===== src/rtl/l2_arb_pkg.sv =====
// Shared constants and width helpers for the L2 request arbiter.
// Optional feature macro: L2_REQ_ARB_ERR_EN (sticky per-tile stray-response error).
package l2_arb_pkg;

  localparam int L2_NSTRMS_DEF    = 64;
  localparam int L2_TILES_DEF     = 4;
  localparam int L2_MAX_OUTST_DEF = 4;

  // Stream index width within a tile; never narrower than one bit.
  function automatic int sid_width(input int spt);
    return (spt <= 1) ? 1 : $clog2(spt);
  endfunction

  // Outstanding counter width; must be able to hold MAX_OUTST itself.
  function automatic int cnt_width(input int max_outst);
    return $clog2(max_outst + 1);
  endfunction

endpackage


===== src/rtl/l2_tile_arb.sv =====
// One L2 tile: round-robin grant among its streams, credit-limited by an
// outstanding counter, one registered request slot, combinational response demux.
// Optional feature macro: L2_REQ_ARB_ERR_EN (adds err_o).
// Handshake rule: a transfer happens on a cycle where valid and ready are both 1;
// valid never depends on ready, and a presented request holds until accepted.
module l2_tile_arb
  import l2_arb_pkg::*;
#(
  parameter int SPT       = 16,
  parameter int MAX_OUTST = 4,
  localparam int SIDW     = sid_width(SPT),
  localparam int CNTW     = cnt_width(MAX_OUTST)
) (
  input  logic            clk,
  input  logic            reset,
  input  logic [SPT-1:0]  req_v_i,
  output logic [SPT-1:0]  req_r_o,
  output logic            out_v_o,
  input  logic            out_r_i,
  output logic [SIDW-1:0] out_sid_o,
  input  logic            rsp_v_i,
  output logic            rsp_r_o,
  input  logic [SIDW-1:0] rsp_sid_i,
  output logic [SPT-1:0]  strm_rsp_v_o,
  input  logic [SPT-1:0]  strm_rsp_r_i
`ifdef L2_REQ_ARB_ERR_EN
  ,output logic           err_o
`endif
);

  localparam int SW1 = SIDW + 1;

  logic            out_v_q, out_v_d;
  logic [SIDW-1:0] out_sid_q, out_sid_d;
  logic [SPT-1:0]  pend_q, pend_d;
  logic [CNTW-1:0] cnt_q, cnt_d;
  logic [SIDW-1:0] rr_q, rr_d;

  logic [SPT-1:0]  elig;
  logic            found;
  logic [SIDW-1:0] gnt_sid;
  logic [SW1-1:0]  idx_w;
  logic            rsp_hs, rsp_hit, slot_free, credit, grant;

  // Pick the first eligible stream at or after the RR pointer, wrapping.
  always_comb begin
    elig    = req_v_i & ~pend_q;
    found   = 1'b0;
    gnt_sid = '0;
    idx_w   = '0;
    for (int i = 0; i < SPT; i++) begin
      idx_w = {1'b0, rr_q} + SW1'(i);
      if (idx_w >= SW1'(SPT)) idx_w = idx_w - SW1'(SPT);
      if (!found && elig[idx_w[SIDW-1:0]]) begin
        found   = 1'b1;
        gnt_sid = idx_w[SIDW-1:0];
      end
    end
  end

  // A response returning a credit this cycle lets a grant proceed even when full.
  assign rsp_hs    = rsp_v_i & strm_rsp_r_i[rsp_sid_i];
  assign rsp_hit   = rsp_hs & pend_q[rsp_sid_i];
  assign slot_free = ~out_v_q | out_r_i;
  assign credit    = (cnt_q < CNTW'(MAX_OUTST)) | rsp_hit;
  assign grant     = slot_free & credit & found;
  assign rsp_r_o   = strm_rsp_r_i[rsp_sid_i];

  // One-hot request ready and response valid demux.
  always_comb begin
    req_r_o      = '0;
    strm_rsp_v_o = '0;
    for (int i = 0; i < SPT; i++) begin
      req_r_o[i]      = grant && (gnt_sid == SIDW'(i));
      strm_rsp_v_o[i] = rsp_v_i && (rsp_sid_i == SIDW'(i));
    end
  end

  // Next-state: output slot, pending vector, credit counter, RR pointer.
  always_comb begin
    out_v_d   = out_v_q;
    out_sid_d = out_sid_q;
    pend_d    = pend_q;
    cnt_d     = cnt_q;
    rr_d      = rr_q;
    if (grant) begin
      out_v_d   = 1'b1;
      out_sid_d = gnt_sid;
    end else if (out_r_i) begin
      out_v_d = 1'b0;
    end
    if (rsp_hit) pend_d[rsp_sid_i] = 1'b0;
    if (grant)   pend_d[gnt_sid]   = 1'b1;
    if (grant && !rsp_hit)      cnt_d = cnt_q + CNTW'(1);
    else if (!grant && rsp_hit) cnt_d = cnt_q - CNTW'(1);
    if (grant) rr_d = (gnt_sid == SIDW'(SPT - 1)) ? '0 : gnt_sid + SIDW'(1);
  end

  // State registers with synchronous active-low clear.
  always_ff @(posedge clk) begin
    if (!reset) begin
      out_v_q   <= 1'b0;
      out_sid_q <= '0;
      pend_q    <= '0;
      cnt_q     <= '0;
      rr_q      <= '0;
    end else begin
      out_v_q   <= out_v_d;
      out_sid_q <= out_sid_d;
      pend_q    <= pend_d;
      cnt_q     <= cnt_d;
      rr_q      <= rr_d;
    end
  end

  assign out_v_o   = out_v_q;
  assign out_sid_o = out_sid_q;

`ifdef L2_REQ_ARB_ERR_EN
  logic err_q, err_d;
  // Sticky flag for a response to a stream with nothing pending.
  always_comb err_d = err_q | (rsp_hs & ~pend_q[rsp_sid_i]);
  // Error register, cleared only by reset.
  always_ff @(posedge clk) begin
    if (!reset) err_q <= 1'b0;
    else        err_q <= err_d;
  end
  assign err_o = err_q;
`endif

endmodule


===== src/rtl/l2_req_arb.sv =====
// L2 request arbiter top: splits NSTRMS streams into TILES independent tiles
// and instantiates one l2_tile_arb per tile.
// Optional feature macro: L2_REQ_ARB_ERR_EN (adds o_err).
module l2_req_arb
  import l2_arb_pkg::*;
#(
  parameter int NSTRMS    = L2_NSTRMS_DEF,
  parameter int TILES     = L2_TILES_DEF,
  parameter int MAX_OUTST = L2_MAX_OUTST_DEF,
  localparam int SPT      = NSTRMS / TILES,
  localparam int SIDW     = sid_width(SPT)
) (
  input  logic                  clk,
  input  logic                  reset,
  input  logic [NSTRMS-1:0]     i_req_v,
  output logic [NSTRMS-1:0]     i_req_r,
  output logic [TILES-1:0]      o_tile_req_v,
  input  logic [TILES-1:0]      o_tile_req_r,
  output logic [TILES*SIDW-1:0] o_tile_req_sid,
  input  logic [TILES-1:0]      i_tile_rsp_v,
  output logic [TILES-1:0]      i_tile_rsp_r,
  input  logic [TILES*SIDW-1:0] i_tile_rsp_sid,
  output logic [NSTRMS-1:0]     o_rsp_v,
  input  logic [NSTRMS-1:0]     o_rsp_r
`ifdef L2_REQ_ARB_ERR_EN
  ,output logic [TILES-1:0]     o_err
`endif
);

  // Tile t owns streams t*SPT .. t*SPT+SPT-1.
  for (genvar t = 0; t < TILES; t++) begin : g_tile
    l2_tile_arb #(
      .SPT       (SPT),
      .MAX_OUTST (MAX_OUTST)
    ) u_tile (
      .clk          (clk),
      .reset        (reset),
      .req_v_i      (i_req_v[t*SPT +: SPT]),
      .req_r_o      (i_req_r[t*SPT +: SPT]),
      .out_v_o      (o_tile_req_v[t]),
      .out_r_i      (o_tile_req_r[t]),
      .out_sid_o    (o_tile_req_sid[t*SIDW +: SIDW]),
      .rsp_v_i      (i_tile_rsp_v[t]),
      .rsp_r_o      (i_tile_rsp_r[t]),
      .rsp_sid_i    (i_tile_rsp_sid[t*SIDW +: SIDW]),
      .strm_rsp_v_o (o_rsp_v[t*SPT +: SPT]),
      .strm_rsp_r_i (o_rsp_r[t*SPT +: SPT])
`ifdef L2_REQ_ARB_ERR_EN
      ,.err_o       (o_err[t])
`endif
    );
  end

endmodule


===== config.mk =====
export PLATFORM = ihp-sg13g2
export DESIGN_NAME = l2_req_arb
export DESIGN_NICKNAME = d
export VERILOG_FILES = /design/src/rtl/l2_arb_pkg.sv /design/src/rtl/l2_tile_arb.sv /design/src/rtl/l2_req_arb.sv
export SDC_FILE = /design/constraint.sdc
export NUM_CORES = 1
export LEC_CHECK = 0
export ABC_AREA = 1
export BUFFER_PORTS_ARGS = -buffer_cell sg13g2_buf_2
export CORE_UTILIZATION = 62
export CTS_CLUSTER_SIZE = 4
export DETAILED_ROUTE_END_ITERATION = 12
export PLACE_DENSITY = 0.95
export RECOVER_POWER = 100
export SYNTH_ARGS = -nofsm -noshare
export SYNTH_HDL_FRONTEND = slang
export SYNTH_HIERARCHICAL = 1
export SYNTH_SLANG_ARGS = --single-unit

===== constraint.sdc =====
create_clock -name clk -period 7.5 [get_ports clk]
set_clock_uncertainty 0.15 [all_clocks]
set_input_delay 0.75 -clock clk [delete_from_list [all_inputs] [get_ports clk]]
set_output_delay 0.75 -clock clk [all_outputs]
set_load 0.03 [all_outputs]

# After elaboration in Yosys (flattened, before gate mapping)
# Index checks and enable logic that the tools add are counted.
# W data, S select, Z words.
[classes]
n_addsub = 136
eq_ne = 120
order_cmp = 148
n_bitwise = 48
reduce_logical = 288
mux = 380
[op_table]
columns = ["operator", "count"]
rows = [
  ["$mux W4", 132],
  ["$lt A4 B5 Y1 const B", 72],
  ["$ge A5 B5 Y1 const B", 60],
  ["$bmux W1 S4", 72],
  ["$eq A4 B4 Y1 const B", 64],
  ["$sub A4 B1 Y4 const B", 64],
  ["$logic_and A1 B1 Y1", 204],
  ["$add A4 B4 Y5 const B", 32],
  ["$mux W1", 152],
  ["$and A16 B16 Y16", 8],
  ["$eq A4 B3 Y1 const B", 32],
  ["$mux W16", 8],
  ["$not A16 Y16", 8],
  ["$add A4 B3 Y5 const B", 16],
  ["$logic_not A1 Y1", 68],
  ["$eq A4 B2 Y1 const B", 16],
  ["$or A16 B16 Y16", 4],
  ["$add A4 B2 Y5 const B", 8],
  ["$demux W1 S4", 8],
  ["$eq A4 B1 Y1 const B", 8],
  ["$ge A4 B1 Y1 const B", 8],
  ["$logic_not A4 Y1", 8],
  ["$mux W3", 8],
  ["$add A4 B1 Y5 const B", 4],
  ["9 further kinds", 56],
]
[word_totals]
output_inout_bits = 152
inputBits = 154
ff_bits = 112
wordCells = 1140

# Logic depth before layout (Yosys ltp)
# Gate-level depths: netlist (run 1).
[depth]
ltp_word = 56
mapped_depth = 27
depth_no_buf = 25

# Modules after synthesis
# Netlist (run 1), hierarchy kept.
[by_module_without_submodules]
columns = ["mod", "area_per_inst_um2", "cells_per_inst", "seq_area_each_um2", "instances"]
rows = [
  ["l2_tile_arb (g_tile[1].u_tile ...)", 6046.8, 561, 1371.7, 2],
  ["l2_tile_arb (g_tile[3].u_tile)", 6066.7, 572, 1371.7, 1],
  ["l2_tile_arb (g_tile[0].u_tile)", 6023.1, 575, 1371.7, 1],
]

# Worst setup path before layout (run 1)
# Ideal clock, no wire load.
[synth_timing]
path_kind = "input to output"
startpoint = "input i_req_v[21]"
endpoint = "output i_req_r[22]"
t_required_ns = 6.600
slack_ns = 3.892
cell_stages = 19
t_arrival_ns = 2.708
path_buffers = 0
path_cell_list = "nand3_1 > nand3_1 > nand3_1 > nand2_1 > nand2_1 > nand2_1 > nor2_2 > nand4_1 > nor3_2 > nand4_1 > nor3_2 > nand3_1 > nor2_2 > nand2_2 > a21oi_1 > nand2b_2 > nand3_1 > nand2b_1 > inv_1"
[synth_via]
elab_chain_cells = 51
word_cells_on_any_way = 98
classes_between = "eq/ne (1); mux (64); bitwise (2); reduce/logical (31)"
[synth_lines]
columns = ["element", "line_no", "source"]
rows = [
  ["start, declared", "l2_req_arb.sv:15", "input logic [NSTRMS-1:0] i_req_v,"],
  ["$and A16 B16 Y16 *", "l2_tile_arb.sv:47", "elig = req_v_i & ~pend_q;"],
  ["$bmux W1 S4", "l2_tile_arb.sv:54", "if (!found && elig[idx_w[SIDW-1:0]]) begin"],
  ["$mux W1 (implied by the code)", "l2_tile_arb.sv:54", ""],
  ["$mux W1", "l2_tile_arb.sv:54", ""],
  ["$logic_not A1 Y1", "l2_tile_arb.sv:54", ""],
  ["$logic_and A1 B1 Y1", "l2_tile_arb.sv:54", ""],
  ["$mux W1", "l2_tile_arb.sv:54", ""],
  ["$logic_not A1 Y1", "l2_tile_arb.sv:54", ""],
  ["(+35 left out)", "-", ""],
  ["$logic_not A1 Y1", "l2_tile_arb.sv:54", ""],
  ["$logic_and A1 B1 Y1", "l2_tile_arb.sv:54", ""],
  ["$mux W1", "l2_tile_arb.sv:54", ""],
  ["$logic_not A1 Y1", "l2_tile_arb.sv:54", ""],
  ["$logic_and A1 B1 Y1", "l2_tile_arb.sv:54", ""],
  ["$mux W4 or $mux W1 (tied branches)", "l2_tile_arb.sv:54", ""],
  ["$eq A4 B3 Y1 or $and A1 B1 Y1 (tied branches)", "l2_tile_arb.sv:74, l2_tile_arb.sv:66", ""],
  ["$logic_and A1 B1 Y1 *", "l2_tile_arb.sv:74", "req_r_o[i] = grant && (gnt_sid == SIDW'(i));"],
  ["end, declared", "l2_req_arb.sv:16", "output logic [NSTRMS-1:0] i_req_r,"],
]
# Mark *: on every way between the ends. The rest lies on a longest branch, timed or not. The select of a mux whose other input is x is not followed.

# Worst setup path after layout (run 1)
[layout_timing]
startpoint = "register g_tile[2].u_tile.rr_q[0]"
endpoint = "output i_req_r[45]"
[layout_via]
elab_chain_cells = 52
word_cells_on_any_way = 160
classes_between = "add/sub (31); order compare (16); eq/ne (1); mux (80); bitwise (1); reduce/logical (31)"
[layout_lines]
columns = ["element", "line_no", "source"]
rows = [
  ["start, declared", "l2_tile_arb.sv:37", "logic [SIDW-1:0] rr_q, rr_d;"],
  ["start signal, assigned", "l2_tile_arb.sv:112", "rr_q <= rr_d;"],
  ["parallel branches: the longest is 51 deep, another holds $add A4 B1 Y5", "-", ""],
  ["$logic_and A1 B1 Y1 *", "l2_tile_arb.sv:74", ""],
]
# Every way passes the cells marked *. The select of a mux whose other input is x is not followed.

==> results of run 1 <==
==> layout make-up <==
type,instances,area share (%)
Multi-Input combinational cell,1726,55.5
Sequential cell,112,20.0
Timing Repair Buffer,399,11.6
Inverter,342,7.20
Tie cell,112,2.96
Clock buffer,17,2.73
==> registers in the layout (all words and copies together) (netlist names) <==
name                     count
g_tile.u_tile/rr_q          16
g_tile.u_tile/out_sid_o     16
g_tile.u_tile/out_v_o        4
g_tile.u_tile/pend_q        64
g_tile.u_tile/cnt_q         12
==> how the worst min path moves through the flow <==
stage | to | slack, ps | startpoint | depth (start not counted)
3_3_place_gp | g_tile[1].u_tile/out_sid_o[0] | 150 | g_tile[1].u_tile/out_sid_o[0] | 2
5_1_grt | g_tile[1].u_tile/out_sid_o[2] | 190 | g_tile[1].u_tile/out_sid_o[2] | 2
2_1_floorplan | g_tile[3].u_tile/cnt_q[0] | 140 | g_tile[3].u_tile/cnt_q[0] | 1
3_5_place_dp | g_tile[1].u_tile/pend_q[6] | 160 | g_tile[1].u_tile/pend_q[6] | 2
6_report | g_tile[1].u_tile/out_sid_o[2] | 170 | g_tile[1].u_tile/out_sid_o[2] | 2
4_1_cts | g_tile[1].u_tile/out_sid_o[2] | 180 | g_tile[1].u_tile/out_sid_o[2] | 2
==> Yosys cell counts (all sizes together) <==
library cell    n  area (um2)
o21ai         100         907
buf            85        1180
a22oi          68         738
or3             2        25.4
nand2b         41         388
or2             2        18.1
a221oi          8         116
inv           342        1990
dfrbpq        112        5490
nor2          240        1890
a21o           17         216
xnor2          29         421
or4             4        58.1
and3            5        63.5
tiehi           4        29.0
nand3         427        3870
nor3           52         595
nand4          21         229
nor4            5        54.4
nand2         441        3350
a21oi         207        1930
nor2b          30         312
nand3b         18         229
and2            9        81.6
==> through the flow <==
step	power [W]	instance area, um2	utilization (%)	worst slack [ps]	hold slack, ps
2_1_floorplan	0.00394	25000	-	3890	139
3_3_place_gp	0.00459	27200	71.8	3420	146
3_5_place_dp	0.00473	27200	71.8	3260	164
4_1_cts	0.00526	28000	73.8	2950	177
5_1_grt	0.00557	27400	72.3	1740	190
6_report	0.00519	27400	72.3	2300	174
==> routing by layer <==
| layer | vias to the layer above | GRT usage (%) | share of wire (%) |
|---|---|---|---|
| Metal2 | 7941 | 40.9 | 48 |
| Metal3 | 1325 | 22.5 | 40 |
| Metal1 | 8358 | - | - |
| Metal5 | - | 0 | 0.21 |
| Metal4 | 26 | 1.34 | 12 |
==> critical path: stages, from the launching register on <==
cell      delay, ps
dfrbpq_1        260
buf_1           200
nor2_1          110
nor2b_1         300
buf_1           180
inv_1           130
nand2_1          90
nand3_1         120
nand3_1         100
nand2_1         110
nor2_1          200
nand4_1         170
nor3_1          190
nand4_1         170
nor3_1          260
nand3_1         270
nor3_1          250
nor3_1          200
inv_1           140
nor2_1          100
inv_1            60
nor2_1           80
nand2b_1        120
inv_1            50
buf_1           140
==> power groups by stage <==
stage / Sequential, W / Combinational (W) / Clock, W
after global routing: 0.00119 / 0.00385 / 0.000524
final: 0.00118 / 0.00352 / 0.000496
after floorplan: 0.00116 / 0.00278 / 0
after global placement: 0.00118 / 0.00341 / 0
after CTS: 0.00118 / 0.00358 / 0.000503
after detailed placement: 0.00118 / 0.00354 / 0
==> kinds of logic (layout without fill, tap and decap cells) <==
kind of cell	Yosys count	count (layout)	synth area share (%)
DFF	112	112	22.7
xor gates and xnor gates	29	29	1.74
buffers and inverters	427	758	13.1
AOI/OAI and AO/OA	400	400	16.2
and+or+nand+nor	1297	1297	46.1
other	4	112	0.120
==> impl_results.md, run 1 <==
- Setup CP Type: register to primary output
- I/O Buffers: ~310
- IO Count: about 310
- Leakage: 772 nW
- DR vias/cell: 6.52
- Final Setup Violations: 0
- Post-CTS Setup Bufs: 0
- Well tap count: 0
- Crit path to: i_req_r[45]
- Wl on Metal2: 31,700 um
- Reg-to-Reg End: g_tile[2].u_tile/pend_q[13]
- First-pass GRT wire length: 103,000 um
- Largest net degree at the start of global routing: 17
- Failing checks: fanout limit
- Gp weighted congestion: 0.608
- Max Buffers Root-to-Sink: 2
- Mapped cell area: 24,200 um2
- Sequential group share of total power: 22.7%
- Initial antenna violation count: 0
- DRC: 0
- Synth unique cells: 37
- Crit path from: g_tile[2].u_tile/rr_q[0]
- Commonest cells after routing, fill and taps aside: nand3_1 (427), nand2_1 (415), inv_1 (315), buf_1 (245), nor2_1 (223)
- Die Y: 233 um
- Via count: 17,650
- First drt pass iteration count: 5
- Initial core utilization: around 64%
- Switching portion of total power: between 50% and 60%
- Part of the Yosys area used for sequential elements: 22.7%
- Setup_tns: 0 ps
- Placed instance count: 2,691
- WL final: roughly 66,000 um
- Post-CTS Hold Buffers: 0
- Antenna diodes: 0
- Multi-input gate area: between 15,000 and 20,000 um2
- Core ar.: 37,900 um2
- Yosys warns: 7
- Routed length on Metal3: approximately 27,000 um
- Critical Path AT: 4300 ps
- Root Buffer: buf_8
- DR WL Metal4: 7750 um
- RSZ-0062 raised after global routing: false
- Synth Area per Inst: 10.7 um2
- Setup slack, reg-to-reg: 3330 ps
- Fmax achieved: 0.192 GHz
- Crit. End Element: primary output
- CP required: 6600 ps
- CTS tree: done
- Hpwl dp: 56,400 um
- Maxcap violations: 0
- WL/cell: between 20 and 25 um
- Die ar.: approximately 54,000 um2
- Tmin final: 5200 ps
- Number of global-route vias before repair: ~16,000
- CTS H-tree lvls: 4
- Commonest non-fill, non-tap cell in the layout: nand3_1
- Total global routing overflow: 0
- Gr usage total: 15.7%
- Clock share of power: under 10%
- Clock Latency Late Sink: approximately 300 ps
- Final #Nets: 2,864
- FF+latch count, synth: 112
- Post-route clock period utilization: between 60% and 70%
- Total CTS buffers: 17
- Worst-path fanout max: 8
- Cell Count, Final, Fillers Out: 2,708
- Hold Fails Final Rpt: 0
- Combinational share of power: 67.7%
- Initial DRC Count: 1,933
- Worst-margin pin slew: 435 ps
- Resized cells post-CTS: 0
- Outcome: complete, but fails checks
- Layout area overhead: 13.4%
- Die Width: approximately 230 um
- Share of cells above drive strength 1: 9.75%
- Max-fanout violation count: 1
- CTS sink count: 112
- Mapped Cells: 2,269
- Reg2reg start: g_tile[2].u_tile/rr_q[0]
- Worst reg2reg path depth: 23
- Critical path startpoint category: register
- Cell Int Power: around 0.0025 W
- P_sw: 0.00271 W
- Rel. slew slack: 82.6%
- Fillers: 2,041
- Final Max Tran Viols: 0
- Power Density: 189 nW/um2
- Std cell rows: 51
- Post-DRT Antenna Nets: 0
- Clk slew on worst S/H paths: 30 ps
- Sequential Area: about 5500 um2
- Worst VDD drop: about 0.0047 V
- Type of the most critical hold path: register to register
No activity file was read; power rests on OpenSTA's default activity.
==> run 2, diff against run 1 <==
--- a/config.mk
+++ b/config.mk
@@ -7,10 +7,10 @@
 export LEC_CHECK = 0
 export ABC_AREA = 1
 export BUFFER_PORTS_ARGS = -buffer_cell sg13g2_buf_2
-export CORE_UTILIZATION = 62
+export CORE_UTILIZATION = 53
 export CTS_CLUSTER_SIZE = 4
 export DETAILED_ROUTE_END_ITERATION = 12
-export PLACE_DENSITY = 0.95
+export PLACE_DENSITY = 0.9
 export RECOVER_POWER = 100
 export SYNTH_ARGS = -nofsm -noshare
 export SYNTH_HDL_FRONTEND = slang
==> constraint.sdc (replaced) <==
create_clock -name clk -period 4.6 [get_ports clk]
set_clock_uncertainty 0.15 [all_clocks]
set_input_delay 0.46 -clock clk [delete_from_list [all_inputs] [get_ports clk]]
set_output_delay 0.46 -clock clk [all_outputs]
set_load 0.03 [all_outputs]
==> impl_results.md, run 2 (same netlist as run 1, synthesis figures left out) <==
- Metal2 usage: 35.2%
- Critical path startpoint category: register
- Switching portion of total power: 52.1%
- Rel. slew slack: between 80 and 90%
- Power Density: 309 nW/um2
- WL final: approximately 66,000 um
- Number of global-route vias before repair: roughly 16,000
- DRC: 0
- Post-DRT Antenna Nets: 0
- First drt pass iteration count: 5
- DR vias/cell: 6.43
- Post-CTS Hold Buffers: 0
- CP required: 3990 ps
- Well tap count: 0
- WP buf/inv: 4
- Multi-input gate area: approximately 15,000 um2
- CP peak stage delay: 290 ps
- Die Y: 249 um
- Failing checks: fanout limit
- Hold Fails Final Rpt: 0
- Global Route Metal3 Usage: between 20 and 25%
- Initial antenna violation count: 0
- Share of cells above drive strength 1: 11.5%
- Worst-margin pin slew: 338 ps
- CTS sink count: 112
- Clk slew on worst S/H paths: 30 ps
- Hold slack final: about 160 ps
- Global route hottest layer: Metal2
- Critical path, cell by cell: buf_1 > nor2_1 > nor2b_1 > inv_1 > nand3_1 > a21oi_1 > nor2_1 > nand4_1 > nor3_2 > nand4_1 > nor3_1 > nand3_1 > nor2_2 > nand2_2 > nand2b_1 > o21ai_1 > nand3_1 > and2_1 > nand2_1 > inv_1 > buf_1
- Final Setup Violations: 0
- Crit path max-delay family: simple AND/OR/NAND/NOR gates
- Type of the most critical hold path: register to register
- Total global routing overflow: 0
- Sequential Area: roughly 5500 um2
- Combinational share of power: 68.1%
- Fin area: 27,600 um2
- IO Count: 306
- Post-route clock period utilization: 92.7%
- Worst VDD drop: ~0.009 V
- Final #Nets: 2,865
- Crit. End Element: primary output
- Crit path max-delay cell type: nor2b_1
- Worst-path fanout max: 8
- Max-fanout violation count: 1
- DR WL Metal4: 6550 um
- Root Buffer: buf_8
- Critical Path AT: 3660 ps
- Most frequent CP cell: nand3_1
- Initial core utilization: 53.6%
- Post-CTS Setup Bufs: 0
- Die Width: 249 um
- Total CTS buffers: 17
- Layout area overhead: 14.2%
- Fillers: 2,690
- Overall Power: 0.00854 W
- Leakage: 1190 nW
- Initial DRC Count: 1,546
- Clock share of power: 9.6%
- Tmin final: roughly 4300 ps
- Wl on Metal2: 31,900 um
- Area after DPL: 27,200 um2
- Largest net degree at the start of global routing: 17
- Final Max Tran Viols: 0
- Routed length on Metal3: 27,600 um
- Core ar.: 45,100 um2
- Via count: 17,407
- Antenna diodes: 0
- Fmax achieved: 0.234 GHz
- Std cell rows: 56
- Commonest cells after routing, fill and taps aside: nand3_1 (427), nand2_1 (411), inv_1 (312), buf_1 (223), nor2_1 (214)
- Clock Latency Late Sink: 300 ps
- WL/cell: 24.5 um
- I/O Buffers: 305
- First-pass GRT wire length: 103,000 um
- Cell Int Power: 0.00409 W
- Setup WS post-layout: between 300 and 400 ps
- Die ar.: 61,800 um2
- Setup CP Type: register to primary output
- Largest register FFs: 64
- Gp weighted congestion: around 0.60
- Largest Register: g_tile.u_tile/pend_q
- Metal4 usage: less than 1%
- Max Buffers Root-to-Sink: 2
- Commonest non-fill, non-tap cell in the layout: nand3_1
- Maxcap violations: 0
- Gr usage total: approximately 14%
- Setup_tns: 0 ps
- Hpwl dp: 57,000 um
- P_sw: 0.00445 W
- CTS tree: done
- RSZ-0062 raised after global routing: false
- CTS H-tree lvls: 4
- Outcome: complete, but fails checks
- Place WS: 807 ps
- Resized cells post-CTS: 0
- Sequential group share of total power: 22.3%
[run 2: worst register-to-register path, stage delays in order (launching register included)]
cell	delay [ps]
dfrbpq_1	230
buf_1	170
nor2_1	130
nor2b_1	290
inv_1	140
nand3_1	90
a21oi_1	110
nor2_1	150
nand4_1	250
nor3_2	180
nand4_1	200
nor3_1	230
nand3_1	230
nor3_1	250
nor3_2	130
buf_1	170
nand2_1	100
nand2_1	90
nand3_1	50
nand3b_1	90
a21oi_1	80
[run 2: cell type report]
| type | count | area share (%) |
|---|---|---|
| sequential | 112 | 19.9 |
| inverter | 342 | 7.20 |
| tie | 112 | 2.94 |
| clock buffer | 17 | 2.71 |
| timing repair buffer | 400 | 11.7 |
| multi-input combinational | 1726 | 55.6 |
[run 2: power by group through the flow]
stage	registers (W)	logic, W	clock network (W)
after floorplan	0.00189	0.00454	0
after global placement	0.00191	0.00560	0
after detailed placement	0.00192	0.00580	0
after CTS	0.00190	0.00584	0.000827
after global routing	0.00193	0.00639	0.000863
final	0.00191	0.00582	0.000817
[run 2: path summary, 6_finish.rpt]
check	startpoint	endpoint	slack [ps]	cells after the start
worst max-delay path	g_tile[0].u_tile/rr_q[1]	i_req_r[2]	330	21
worst min-delay path	g_tile[3].u_tile/out_sid_o[0]	g_tile[3].u_tile/out_sid_o[0]	160	2
worst max register to register	g_tile[0].u_tile/rr_q[1]	g_tile[0].u_tile/cnt_q[1]	960	20
worst min register to register	g_tile[3].u_tile/out_sid_o[0]	g_tile[3].u_tile/out_sid_o[0]	160	2
[run 2: through the flow]
stage | utilization [%] | instances
2_1_floorplan | - | 2377
3_3_place_gp | 60.4 | 2692
3_5_place_dp | 60.4 | 2692
4_1_cts | 62.0 | 2709
5_1_grt | 61.2 | 2709
6_report | 61.2 | 2709
[run 2: routing by layer]
metal	up-vias	part of all wire (%)
Metal1	8358	-
Metal2	7827	48
Metal3	1194	42
Metal4	28	9.9
Metal5	-	0.41
==> run 3, diff against run 2 <==
--- a/config.mk
+++ b/config.mk
@@ -10,7 +10,7 @@
 export CORE_UTILIZATION = 53
 export CTS_CLUSTER_SIZE = 4
 export DETAILED_ROUTE_END_ITERATION = 12
-export PLACE_DENSITY = 0.9
+export PLACE_DENSITY = 0.78
 export RECOVER_POWER = 100
 export SYNTH_ARGS = -nofsm -noshare
 export SYNTH_HDL_FRONTEND = slang
==> impl_results.md, run 3 (same netlist as run 1, synthesis figures left out) <==
- Type of the most critical hold path: register to register
- Initial antenna violation count: 0
- Max-fanout violation count: 1
- Std cell rows: 56
- Power Density: 310 nW/um2
- I/O Buffers: 305
- Crit path max-delay family: simple AND/OR/NAND/NOR gates
- Crit path max-delay cell type: xnor2_1
- Reg-to-Reg End: g_tile[3].u_tile/pend_q[3]
- CP required: 3990 ps
- Critical path, cell by cell: xnor2_1 > buf_1 > nand3_1 > nand3_1 > nand3_1 > nand2_2 > nand2_1 > nor3_2 > nand4_1 > nor3_1 > nand3_1 > nor3_1 > nand2_2 > o21ai_1 > nor2_1 > nand2_1 > nand2b_1 > nand2_2 > inv_1 > nor2_1 > nand2_1 > inv_1 > buf_2
- Most frequent CP cell: nand3_1
- Worst-margin pin slew: 424 ps
- Well tap count: 0
- Setup CP Type: register to primary output
- Stages on worst setup path: 23
- Tmin final: 4260 ps
- Crit path from: g_tile[3].u_tile/rr_q[0]
- Largest net degree at the start of global routing: 17
- CP peak stage delay: 340 ps
- Routed length on Metal3: between 20,000 and 30,000 um
- Number of global-route vias before repair: 16,077
- Hold Fails Final Rpt: 0
- Critical path startpoint category: register
- Cell Count, Final, Fillers Out: 2,711
- Worst VDD drop: 0.00713 V
- First-pass GRT wire length: roughly 100,000 um
- Max Buffers Root-to-Sink: 2
- Setup_tns: 0 ps
- Layout area overhead: 15.0%
- Post-CTS Hold Buffers: 0
- First drt pass iteration count: 4
- DRC: 0
- Die ar.: 61,800 um2
- CTS tree: done
- Gr usage total: between 10% and 20%
- Leakage: ~1200 nW
- Worst reg2reg path depth: 22
- Initial core utilization: 53.6%
- Failing checks: fanout limit
- CTS H-tree lvls: 4
- Hpwl dp: 56,400 um
- Uppermost routed layer: Metal5
- Place WS: 772 ps
- Crit. End Element: primary output
- Root Buffer: buf_8
- Clk slew on worst S/H paths: 30 ps
- WL final: 65,600 um
- Final Setup Violations: 0
- Setup WS post-layout: about 340 ps
- Final Max Tran Viols: 0
- Placed instance count: 2,692
- Initial DRC Count: 1,419
- Post-route clock period utilization: 92.6%
- Via count: between 15,000 and 20,000
- DR WL Metal4: approximately 4600 um
- Die Width: roughly 250 um
- Die Y: 249 um
- Reg2reg start: g_tile[3].u_tile/rr_q[0]
- Share of cells above drive strength 1: between 10 and 15%
- Final #Nets: about 2,900
- Total global routing overflow: 0
- WL/cell: 24.2 um
- Maxcap violations: 0
- Antenna diodes: 0
- IO Count: 306
- WP buf/inv: 4
- Fmax achieved: 0.235 GHz
- Core ar.: 45,100 um2
- Worst-path fanout max: 8
- Commonest non-fill, non-tap cell in the layout: nand3_1
- Clock Latency Late Sink: roughly 310 ps
- Largest register FFs: 64
- Crit path to: i_req_r[50]
- Outcome: complete, but fails checks
- DR vias/cell: around 6.2
- Setup slack, reg-to-reg: just over 1000 ps
- Total CTS buffers: 17
- CTS sink count: 112
- Rel. slew slack: 83.1%
- Wl on Metal2: 32,900 um
- Resized cells post-CTS: 0
- Gp weighted congestion: slightly below 0.6
- Commonest cells after routing, fill and taps aside: nand3_1 (427), nand2_1 (403), inv_1 (310), buf_2 (217), nor2_1 (204)
- Fillers: 2,665
- Critical Path AT: 3650 ps
- Post-DRT Antenna Nets: 0
- Largest Register: g_tile.u_tile/pend_q
[run 3: final cells by class]
type	instances	area, um2	share of cell area (%)
inverters	342	1990	7.15
flip-flops and latches	112	5490	19.7
tie cells	112	813	2.92
multi-input cells	1726	15500	55.6
repair buffers	402	3320	11.9
clock buffers	17	749	2.69
[run 3: layer usage]
layer,vias to the layer above,global-route usage (%)
Metal1,8369,-
Metal2,7673,34.4
Metal3,838,21.1
Metal4,12,0.402
Metal5,-,0
[run 3: worst reg2reg max path, stage by stage (launching register included)]
cell and delay [ps]:
dfrbpq_1 320, xnor2_1 340, buf_1 220, nand3_1 150
nand3_1 110, nand3_1 130, nand2_2 50, nand2_1 80
nor3_2 120, nand4_1 150, nor3_1 230, nand3_1 160
nor3_1 240, nand2_2 110, o21ai_1 130, nor2_1 80
nand2_1 40, nand2_1 140, inv_1 110, nand2_2 140
nor2_1 150, inv_1 60, a21oi_1 60
[run 3: where the power goes]
group	internal (W)	switching [W]
clock network	0.000521	0.000291
logic	0.00189	0.00402
registers	0.00174	0.000172
[run 3: through the flow]
| step | cell area, um2 | hold slack, ps | utilization, % | total power [W] |
|---|---|---|---|---|
| detailed placement | 27200 | 156 | 60.4 | 0.00772 |
| global route | 27800 | 178 | 61.7 | 0.00928 |
| global placement | 27200 | 147 | 60.4 | 0.00762 |
| floorplan | 25000 | 139 | - | 0.00643 |
| CTS | 28000 | 165 | 62.0 | 0.00857 |
| finish | 27800 | 162 | 61.7 | 0.00863 |
[run 3: how the worst min path moves through the flow]
stage,end,startpoint,depth (start not counted),slack (ps)
6_report,g_tile[0].u_tile/out_sid_o[2],g_tile[0].u_tile/out_sid_o[2],2,160
5_1_grt,g_tile[1].u_tile/out_sid_o[1],reset,3,180
4_1_cts,g_tile[0].u_tile/out_sid_o[2],g_tile[0].u_tile/out_sid_o[2],2,160
3_5_place_dp,g_tile[0].u_tile/out_sid_o[2],g_tile[0].u_tile/out_sid_o[2],2,160
3_3_place_gp,g_tile[3].u_tile/out_sid_o[2],g_tile[3].u_tile/out_sid_o[2],2,150
2_1_floorplan,g_tile[3].u_tile/cnt_q[0],g_tile[3].u_tile/cnt_q[0],1,140
[run 3: what timing repair did]
item | 4_1_cts | 5_1_grt
setup endpoints to repair | 0 | 7
hold endpoints to repair | 0 | 0
setup buffers | 0 | 2
